--- src/rtl/serial_sub_ctrl.sv ---
// Bit-serial subtractor: a single full_sub cell is stepped LSB-first over WIDTH
// clocks, with the running borrow kept in a register between bit-slices.

module full_sub (
  input  logic a,
  input  logic b,
  input  logic bin,
  output logic diff,
  output logic borr
);
  assign diff = a ^ b ^ bin;
  assign borr = (~a & b) | (~(a ^ b) & bin);
endmodule

module serial_sub_ctrl #(
  parameter int WIDTH = 8
) (
  input  logic             clk,
  input  logic             rst,
  input  logic             start,
  input  logic [WIDTH-1:0] a,
  input  logic [WIDTH-1:0] b,
  input  logic             bin,
  output logic             busy,
  output logic             done,
  output logic [WIDTH-1:0] diff,
  output logic             borr,
  output logic             ovf
);
  localparam int CW = $clog2(WIDTH + 1);

  typedef enum logic [1:0] {IDLE, RUN, DONE} state_t;

  state_t           state_q;
  logic [WIDTH-1:0] aSh_q, bSh_q, res_q, res_d, diff_q;
  logic [CW-1:0]    cnt_q;
  logic             brw_q, busy_q, done_q, borr_q, ovf_q;
  logic             cellDiff, cellBorr, lastBit;

  full_sub uCell (
    .a    (aSh_q[0]),
    .b    (bSh_q[0]),
    .bin  (brw_q),
    .diff (cellDiff),
    .borr (cellBorr)
  );

  assign lastBit = (cnt_q == CW'(WIDTH - 1));

  // Result bits enter at the MSB so that after WIDTH shifts the LSB lands in bit 0.
  if (WIDTH == 1) begin : gNarrow
    assign res_d = cellDiff;
  end else begin : gWide
    assign res_d = {cellDiff, res_q[WIDTH-1:1]};
  end

  always_ff @(posedge clk) begin
    if (rst) begin
      state_q <= IDLE;
      aSh_q   <= '0;
      bSh_q   <= '0;
      res_q   <= '0;
      cnt_q   <= '0;
      brw_q   <= 1'b0;
      busy_q  <= 1'b0;
      done_q  <= 1'b0;
      diff_q  <= '0;
      borr_q  <= 1'b0;
      ovf_q   <= 1'b0;
    end else begin
      case (state_q)
        IDLE, DONE: begin
          done_q <= 1'b0;
          if (start) begin
            aSh_q   <= a;
            bSh_q   <= b;
            brw_q   <= bin;
            res_q   <= '0;
            cnt_q   <= '0;
            busy_q  <= 1'b1;
            state_q <= RUN;
          end else begin
            state_q <= IDLE;
          end
        end
        RUN: begin
          aSh_q <= aSh_q >> 1;
          bSh_q <= bSh_q >> 1;
          brw_q <= cellBorr;
          res_q <= res_d;
          cnt_q <= cnt_q + CW'(1);
          // On the last slice the operand LSBs are the original sign bits.
          if (lastBit) begin
            diff_q  <= res_d;
            borr_q  <= cellBorr;
            ovf_q   <= (aSh_q[0] != bSh_q[0]) && (cellDiff != aSh_q[0]);
            busy_q  <= 1'b0;
            done_q  <= 1'b1;
            state_q <= DONE;
          end
        end
        default: begin
          state_q <= IDLE;
          busy_q  <= 1'b0;
          done_q  <= 1'b0;
        end
      endcase
    end
  end

  assign busy = busy_q;
  assign done = done_q;
  assign diff = diff_q;
  assign borr = borr_q;
  assign ovf  = ovf_q;
endmodule

--- config.mk ---
export PLATFORM = asap7
export DESIGN_NAME = serial_sub_ctrl
export DESIGN_NICKNAME = d
export VERILOG_FILES = /design/src/rtl/serial_sub_ctrl.sv
export SDC_FILE = /design/constraint.sdc
export NUM_CORES = 1
export LEC_CHECK = 0
export ABC_AREA = 1
export BUFFER_PORTS_ARGS = -buffer_cell BUFx2_ASAP7_75t_R
export CAP_MARGIN = 20
export CORE_ASPECT_RATIO = 1.2
export CORE_MARGIN = 2
export CORE_UTILIZATION = 52
export CORNER = BC
export CTS_CLUSTER_DIAMETER = 10
export DETAILED_ROUTE_END_ITERATION = 8
export GPL_ROUTABILITY_DRIVEN = 0
export PLACE_DENSITY = 0.83
export SYNTH_ARGS = -nofsm -noshare
export SYNTH_HDL_FRONTEND = slang
export SYNTH_SLANG_ARGS = --single-unit
--- constraint.sdc ---
# times in ps, capacitances in fF
create_clock -name clk -period 170 [get_ports clk]
set_clock_uncertainty 20 [all_clocks]
set_input_delay 17 -clock clk [delete_from_list [all_inputs] [get_ports clk]]
set_output_delay 17 -clock clk [all_outputs]
set_load 5 [all_outputs]
==> results of run 1 <==
[worst register-to-register path: stages, from the launching register on]
cell,delay (ps)
DFFHQNx2,59
NOR2x2,18
BUFx6f,20
BUFx12f,17
AOI22x1,12
AOI21x1,9
[synth_stat cells]
cell / n
DFFHQNx1: 42
OA21x2: 6
AND3x1: 3
FAx1: 1
OR2x2: 1
AND2x4: 1
INVx4: 1
AO22x1: 6
OAI21x1: 11
AOI22x1: 15
AO21x1: 3
NAND3x1: 1
INVx1: 37
NAND2x2: 3
AO22x2: 1
BUFx3: 4
BUFx2: 2
INVx3: 1
AND2x2: 2
NOR2x2: 3
AOI21x1: 19
BUFx6f: 4
NOR2x1: 23
NAND3x2: 2
NAND2x1: 25
XNOR2x2: 2
INVx2: 2
[layer usage]
metal | up-vias | share of wire [%]
M7 | - | 0
M6 | 0 | 0
M5 | 0 | 4.4
M4 | 23 | 5.7
M3 | 78 | 53
M2 | 1094 | 37
M1 | 898 | -
[layout make-up]
class / instances / area, µm² / area share (%)
clock buffers: 8 / 0.787 / 1.98
inverters: 41 / 1.91 / 4.80
multi-input cells: 128 / 14.5 / 36.5
flip-flops and latches: 42 / 12.3 / 30.8
well taps: 60 / 1.75 / 4.40
repair buffers: 104 / 8.54 / 21.5
[where the power goes]
group	internal (mW)	switching (mW)	total (mW)
Sequential	0.389	0.00929	0.398
Clock	0.101	0.120	0.221
Combinational	0.0851	0.0917	0.177
Total	0.575	0.221	0.796
[state kept, by name, summed over array words and instances, names as in the netlist, 2 cells and up]
register and count:
aSh_q 8, bSh_q 8, state_q 2, diff 8, res_q 7, cnt_q 4
[per-stage QoR]
stage | worst slack, ps | power [mW] | utilization, % | hold WS [ps]
5_1_grt | -1.50 | 0.816 | 72.1 | 3.61
3_3_place_gp | 3.29 | 0.553 | 62.5 | 12.8
3_5_place_dp | 2.91 | 0.554 | 62.5 | 13.1
2_1_floorplan | -0.925 | 0.520 | - | -0.494
4_1_cts | 1.44 | 0.790 | 71.4 | 3.16
6_report | 3.70 | 0.796 | 72.1 | 4.30
[how the worst max path moves through the flow]
| stage | endpoint | slack [ps] |
|---|---|---|
| after floorplan | borr | -0.9 |
| after CTS | aSh_q[5] | 1 |
| after global routing | aSh_q[4] | -2 |
| after global placement | bSh_q[4] | 3 |
| after detailed placement | bSh_q[6] | 3 |
| final | aSh_q[5] | 4 |
[cells by family (layout without fill, tap and decap cells)]
kind of cell,Yosys count,in the layout,synth area share [%]
adder cells (fa/ha/maj),1,1,0.687
AO/OA/AOI/OAI,61,61,25.2
AND/OR/NAND/NOR,64,64,21.8
buffers and inverters,51,153,10.0
XOR/XNOR,2,2,1.08
flip-flops,42,42,41.2
[repair_timing]
action / 4_1_cts / 5_1_grt
setup endpoints to repair: 1 / 22
endpoints found under the hold margin: 26 / 0
hold buffers: 55 / 0
gates resized for setup: 0 / 3
pin swaps: 0 / 2
setup buffers: 1 / 2
==> results.cfg, run 1 <==
[grt]
grt_usage_pct = 5.24
use_m3_pct = 11.6
gr-usage-m4_pct = 1.85
grt_start_max_net_pins = 23
grt_pass1_wl_um = 950
grtUsagem2_pct = 9.91
grt_pass1_vias = 2145
grt_busiest_layer = M3
gr-total-overflow = 0

[routing]
dr_wl_m4_um = 31
route.m3.wl_um = 286
via_per_inst = 5.46
drc_errors = 0
drtPass1Iterations = 3
wl_m2_um = 202
drt_first_iter_violations = 42
vias = 2093
ant_nets = 0
finalWirelength_um = 544
wire_per_inst_um = 1.42

[critical_path]
r2r-start = state_q[0]
required_ps = 179
cp_max_fo = 11
path_buf_inv = 2
cp.depth = 5
critPathLaunch = state_q[0]
worstPathArrival_ps = 175
crit_slowest_cell = DFFHQNx2
reg2regPathDepth = 5
reg2reg_to = aSh_q[5]
cpLargestDelayFamily = flip-flops
rrSetupSlack_ps = 4
cp-start-kind = flip-flop
path_class = flip-flop to flip-flop
cpPeakStageDelay_ps = 59
end_kind = flip-flop
path_cells = NOR2x2 > BUFx6f > BUFx12f > AOI22x1 > AOI21x1

[logic_synthesis]
synth_cells = 221
synthesis.area_um2 = 29.7
netlist_top_cells_area = DFFHQNx1 41%, AOI21x1 7.5%, AOI22x1 7.4%
ys_types = 27
ys_warn_count = 1
ys_seq_area_share_pct = 41.2
synth_top_area_share_pct = 41.2
yosys.area.top_type = DFFHQNx1
ys_ff_latch = 42
syn-num-nets = 242
synth.avg_cell_area_um2 = 0.135

[floorplanning]
core_area_um2 = 55.1
boundaryPins = 32
initial_core_util_pct = 53.9
die-area_um2 = 134
die_w_um = 10.9
die_h_um = 12.3
rows = 30

[cells_and_area]
drive_above_1_share_pct = 43.0
postLayoutCellArea_um2 = 39.8
syn_to_final_growth_pct = 33.7
layout_common_cells = 92 x BUFx2, 41 x DFFHQNx1, 36 x INVx1, 25 x NAND2x1, 23 x NOR2x1
fin_nets = 343
diodes = 0
fin_cells = 383
fillers = 244
final_common_cell = BUFx2

[worst_hold_path]
min_delay_worst_endpoint = bSh_q[4]
worstHoldPathCells = 6
min_from = b[4]
hp-class = input pin to flip-flop

[placed_design]
place_area_um2 = 34.5
dp.cells = 317
portBuffers = 31
hpwlAfterDp_um = 384

[timing]
rsz0062_at_grt = yes
fin_crit_sh_pct = 97.8
finalSetupViolations = 0
setup_tns_ps = 0
relSlewSlack_pct = 82.7
max_freq_mhz = 6010
finalCriticalPeriod_ps = 166
tightest_slew_ps = 55.4
final-max-slew-violation-count = 0
final-hold-violation-count = 0

[cts]
clock-sinks = 42
cts-root-buf = BUFx2
cts_max_level = 2
clock_latency_ps = 40
clk_pin_slew_ps = 28
cts.path.max_buffers = 2
numCtsBuffers = 5
cts_tree = done

[pwr]
p_per_area_mw_per_mm2 = 20000
power.leakage_nw = 23.6
peakVddDrop_mv = 6.59

[job]
cap_violations = 0

[run_status]
status = completed
No activity file was read; power rests on OpenSTA's default activity.
==> run 2, diff against run 1 <==
- ABC_AREA: 1 -> unset
- CORE_UTILIZATION: 52 -> 51
- PLACE_DENSITY: 0.83 -> 0.82
- SYNTH_HIERARCHICAL: unset -> 1
- SYNTH_MINIMUM_KEEP_SIZE: unset -> 0
==> run 2 against run 1 <==
  * The flow now finishes with violations (negative setup slack)
  * Wire length up 7.5%
  * Combinational power down 5%
  * Cell area down 4.6%
  * First-iteration DRC count up 17%
  * Critical endpoint is now ovf
  * Clock-buffer cell count down 2
  * Worst setup slack worse by 29 ps
  * Final cell count down 4.4%
  * Register-to-register slack worse by 29 ps
  * Die area down 3.0%
  * Clock power down 19%
  * Global-route usage up 0.24 points
==> results.cfg, run 2 <==
[logic_synthesis]
ys_seq_area_share_pct = 44.0
synth_commonest_cells = 42 x DFFHQNx1, 41 x INVx1, 20 x NOR2x1
ys_ff_latch = 42
synth_top_area_share_pct = 44.0
yosys.area.top_type = DFFHQNx1
synthMostInstantiatedCell = DFFHQNx1
netlist_top_cells_area = DFFHQNx1 44%, OA21x2 7.0%, INVx1 6.4%
ys_warn_count = 33
syn-num-nets = 237
async_reset_ff_share_pct = 0
synth_cells = 216
synth.avg_cell_area_um2 = 0.129
synthesis.area_um2 = 27.8
ys_types = 23
synth_flop_cell = DFFHQNx1

[timing]
relSlewSlack_pct = 86.3
whs_ps = 2.90
tightest_slew_ps = 43.7
fin_crit_sh_pct = 115
finalSetupViolations = 35
setup_tns_ps = -297
final-hold-violation-count = 0
finalCriticalPeriod_ps = 195
max_freq_mhz = 5120
rsz0062_at_grt = yes
final-max-slew-violation-count = 0
setup_ws_ps = -25.1

[floorplanning]
initial_core_util_pct = 53.5
die_h_um = 12.1
die_w_um = 10.7
rows = 29
core_area_um2 = 52.0
die-area_um2 = 130
boundaryPins = 32

[grt]
grt_pass1_vias = 2053
grt_usage_pct = 5.48
grt_start_max_net_pins = 23
gr-total-overflow = 0
grt_pass1_wl_um = 940

[routing]
finalWirelength_um = 585
via_per_inst = 5.96
dr_wl_m4_um = 59
route.m3.wl_um = 297
wire_per_inst_um = 1.60
wl_m2_um = 205
drtPass1Iterations = 2
vias = 2183
drt_first_iter_violations = 49
drc_errors = 0
ant_nets = 0

[cells_and_area]
drive_above_1_share_pct = 57.1
fin_nets = 329
layout_common_cells = 74 x BUFx2, 42 x DFFHQNx1, 37 x INVx1, 21 x BUFx3, 19 x OA21x2
final_common_cell = BUFx2
syn_to_final_growth_pct = 36.4
fin_cells = 366
diodes = 0
finish.utilization_pct = 72.9

[cts]
clock-sinks = 42
clk_pin_slew_ps = 28
cts.path.max_buffers = 2
cts_tree = done
cts-root-buf = BUFx2
cts_max_level = 2
clock_latency_ps = 40
numCtsBuffers = 5

[critical_path]
required_ps = 183
cp_max_fo = 3
path_cells = INVx2 > INVx3 > FAx1 > BUFx3 > INVx2 > AND3x1 > OR3x1 > OA211x2
cpMostUsedCell = INVx2
cp-start-kind = flip-flop
worstPathArrival_ps = 208
end_kind = flip-flop
cpPeakStageDelay_ps = 44
crit_slowest_cell = DFFHQNx1
path_class = flip-flop to flip-flop

[pwr]
p_per_area_mw_per_mm2 = 19800
total_power_uw = 750
power.leakage_nw = 24.4
peakVddDrop_mv = 3.88

[run_status]
violations = negative setup slack
status = finished with violations

[placed_design]
portBuffers = 31
dp.cells = 314
hpwlAfterDp_um = 373

[worst_hold_path]
hp-class = input pin to flip-flop

[job]
cap_violations = 0
run 2: cell count changes after synthesis, sizes merged, moves of 11 or more:
cell	change
OA211	+11
NAND2	-16
OAI21	-11
AOI21	-19
AOI22	-15
AO32	+15
OA21	+13
run 2: routing by layer:
| layer | up-vias | part of all wire (%) | global-route usage, % |
|---|---|---|---|
| M2 | 1139 | 35 | 10.9 |
| M4 | 28 | 10 | 2.59 |
| M7 | - | 0 | 0 |
| M3 | 121 | 51 | 11.3 |
| M1 | 895 | - | - |
| M5 | 0 | 3.8 | 1.90 |
| M6 | 0 | 0 | 0 |
run 2: logic make-up (layout without fill, tap and decap cells):
family                     Yosys count  in the layout  synth area share (%)
DFF                                 42             42                  44.0
buffers and inverters               58            150                  12.1
and+or+nand+nor                     57             57                  18.6
AOI/OAI and AO/OA                   58             58                  24.6
adders and majority gates            1              1                 0.734
run 2: stage by stage:
stage | setup WS (ps) | area [µm²]
3_5_place_dp | -33.1 | 32.9
4_1_cts | -25.8 | 37.0
2_1_floorplan | -31.4 | 27.9
6_report | -25.1 | 37.9
5_1_grt | -29.3 | 37.9
3_3_place_gp | -27.1 | 32.9
run 2: where the power goes:
group          total (mW)  switching [mW]  internal [mW]
combinational       0.169          0.0793         0.0895
clock               0.180           0.122         0.0574
sequential          0.402          0.0125          0.389
run 2: what timing repair did:
| item | 4_1_cts | 5_1_grt |
|---|---|---|
| cloned | 2 | 1 |
| setup buffers | 4 | 1 |
| endpoints found under the setup margin | 34 | 38 |
| resized for setup | 14 | 13 |
| pin swaps | 7 | 6 |
| hold buffers | 37 | 0 |
| hold endpoints to repair | 22 | 0 |
run 2: final timing paths:
path	from	endpoint	slack, ps	cells after the start
min reg2reg	done	done	22	1
max	aSh_q[0]	ovf	-25	8
max reg2reg	aSh_q[0]	ovf	-25	8
min	start	busy	3	4
run 2: cell type report:
cell class / count / area, µm²
Clock buffer: 6 / 0.481
Sequential cell: 42 / 12.2
Clock inverter: 1 / 0.0729
Fill cell: 230 / 14.1
Tap cell: 58 / 1.69
Multi-Input combinational cell: 116 / 13.2
Inverter: 43 / 2.00
Timing Repair Buffer: 100 / 8.30
run 2: critical path, delay by kind of cell, from the launching register on:
kind            cells  cell delay [ps]
compound gates      1               19
flops               1               44
fa+ha+maj           1               34
simple gates        2               27
buf+inv             4               42
==> run 3, diff against run 2 <==
- TNS_END_PERCENT: unset -> 1
==> run 3 against run 2 <==
  * The run still ends with negative setup slack unresolved
  * Combinational power shrank 11%
  * Clock power is 23% higher
  * Fmax is 2.1% lower
  * Global-route usage down 0.058 points
  * Sequential power is essentially flat
  * First-iteration DRC count rose by 22%
  * Register-to-register slack worse by 4 ps
  * Non-clock buffer count decreased by 9
  * Clock-buffer cell count rose by 2
  * Critical path depth is 1 lower
  * Utilization is 3.4 points lower
==> results.cfg, run 3 (same netlist as run 2, synthesis figures left out) <==
[run_status]
status = finished with violations
violations = negative setup slack

[placed_design]
dpl_worst_slack_ps = -31.6
place_area_um2 = 32.4
portBuffers = 31
hpwlAfterDp_um = 351
dp.cells = 310

[cts]
clock-sinks = 42
cts_tree = done
clk_pin_slew_ps = 27
cts-root-buf = BUFx2
numCtsBuffers = 5
cts.path.max_buffers = 2
clock_latency_ps = 40
cts_max_level = 2

[floorplanning]
core_area_um2 = 52.0
die-area_um2 = 130
rows = 29
die_w_um = 10.7
die_h_um = 12.1
initial_core_util_pct = 53.5
boundaryPins = 32

[timing]
rsz0062_at_grt = yes
finalCriticalPeriod_ps = 199
fin_crit_sh_pct = 117
final-hold-violation-count = 0
relSlewSlack_pct = 84.5
setup_tns_ps = -175
whs_ps = 4.11
setup_ws_ps = -29.4
tightest_slew_ps = 49.7
max_freq_mhz = 5020
final-max-slew-violation-count = 0
finalSetupViolations = 18

[routing]
ant_nets = 0
via_per_inst = 5.95
vias = 2131
finalWirelength_um = 546
wl_m2_um = 194
dr_wl_m4_um = 53
drc_errors = 0
drtPass1Iterations = 4
route.m3.wl_um = 279
drt_first_iter_violations = 60
wire_per_inst_um = 1.53

[cells_and_area]
seqCellArea_um2 = 12.2
diodes = 0
finish.utilization_pct = 69.6
fin_nets = 320
layout_common_cells = 75 x BUFx2, 42 x DFFHQNx1, 40 x INVx1, 20 x NOR2x1, 19 x OA21x2
postLayoutCellArea_um2 = 36.2
drive_above_1_share_pct = 49.7
fillers = 237
fin_cells = 358
final_common_cell = BUFx2
multi_input_area_um2 = 12.2
syn_to_final_growth_pct = 30.1

[pwr]
p_per_area_mw_per_mm2 = 21300
total_power_uw = 771
peakVddDrop_mv = 3.98
power.leakage_nw = 22.5

[job]
cap_violations = 0

[critical_path]
end_kind = flip-flop
worstPathArrival_ps = 212
path_class = flip-flop to flip-flop
cp-start-kind = flip-flop
cp_max_fo = 3
required_ps = 182

[grt]
grt_pass1_wl_um = 921
gr-total-overflow = 0
grt_usage_pct = 5.42
grt_pass1_vias = 2054
grt_start_max_net_pins = 38

[worst_hold_path]
hp-class = input pin to flip-flop
[run 3: cell count changes in the layout (fill, tap and decap cells not counted), sizes merged]
cell / delta
BUF: -7
INV: -1
[run 3: final timing paths]
check        slack, ps  cells past startpoint     start       end
max                -29                      7  aSh_q[0]       ovf
min                  4                      5     start  cnt_q[2]
min reg2reg         29                      2  res_q[1]  res_q[1]
max reg2reg        -29                      7  aSh_q[0]       ovf
[run 3: where the power goes]
part | total [mW] | internal, mW | switching, mW | leakage (nW)
combinational | 0.150 | 0.0806 | 0.0690 | 15.1
sequential | 0.400 | 0.389 | 0.0102 | 6.87
clock | 0.222 | 0.101 | 0.121 | 0.576
total | 0.771 | 0.571 | 0.200 | 22.5
[run 3: repair_timing]
item	4_1_cts	5_1_grt
endpoints found under the setup margin	19	26
endpoints found under the hold margin	22	0
hold buffers	38	0
pin swaps	5	4
setup buffers	1	1
gates resized for setup	2	0
[run 3: layout make-up]
class,instances,share of cell area (%)
tap,58,4.67
sequential,42,33.8
multi-input combinational,116,33.7
inverter,43,5.40
timing repair buffer,91,20.2
clock buffer,8,2.18
[run 3: metal layers]
metal	share of wire (%)	vias up	global-route usage, %
M6	0	0	0
M3	51	117	11.3
M5	3.5	0	1.87
M4	9.7	24	2.12
M7	0	-	0
M2	36	1112	11.1
M1	-	878	-
[run 3: worst max-delay path: stages, from the launching register on]
cell      delay [ps]
DFFHQNx1          45
INVx2             10
INVx3              7
FAx1              45
INVx1             16
AND3x1            19
OR3x1             11
OA211x2           19
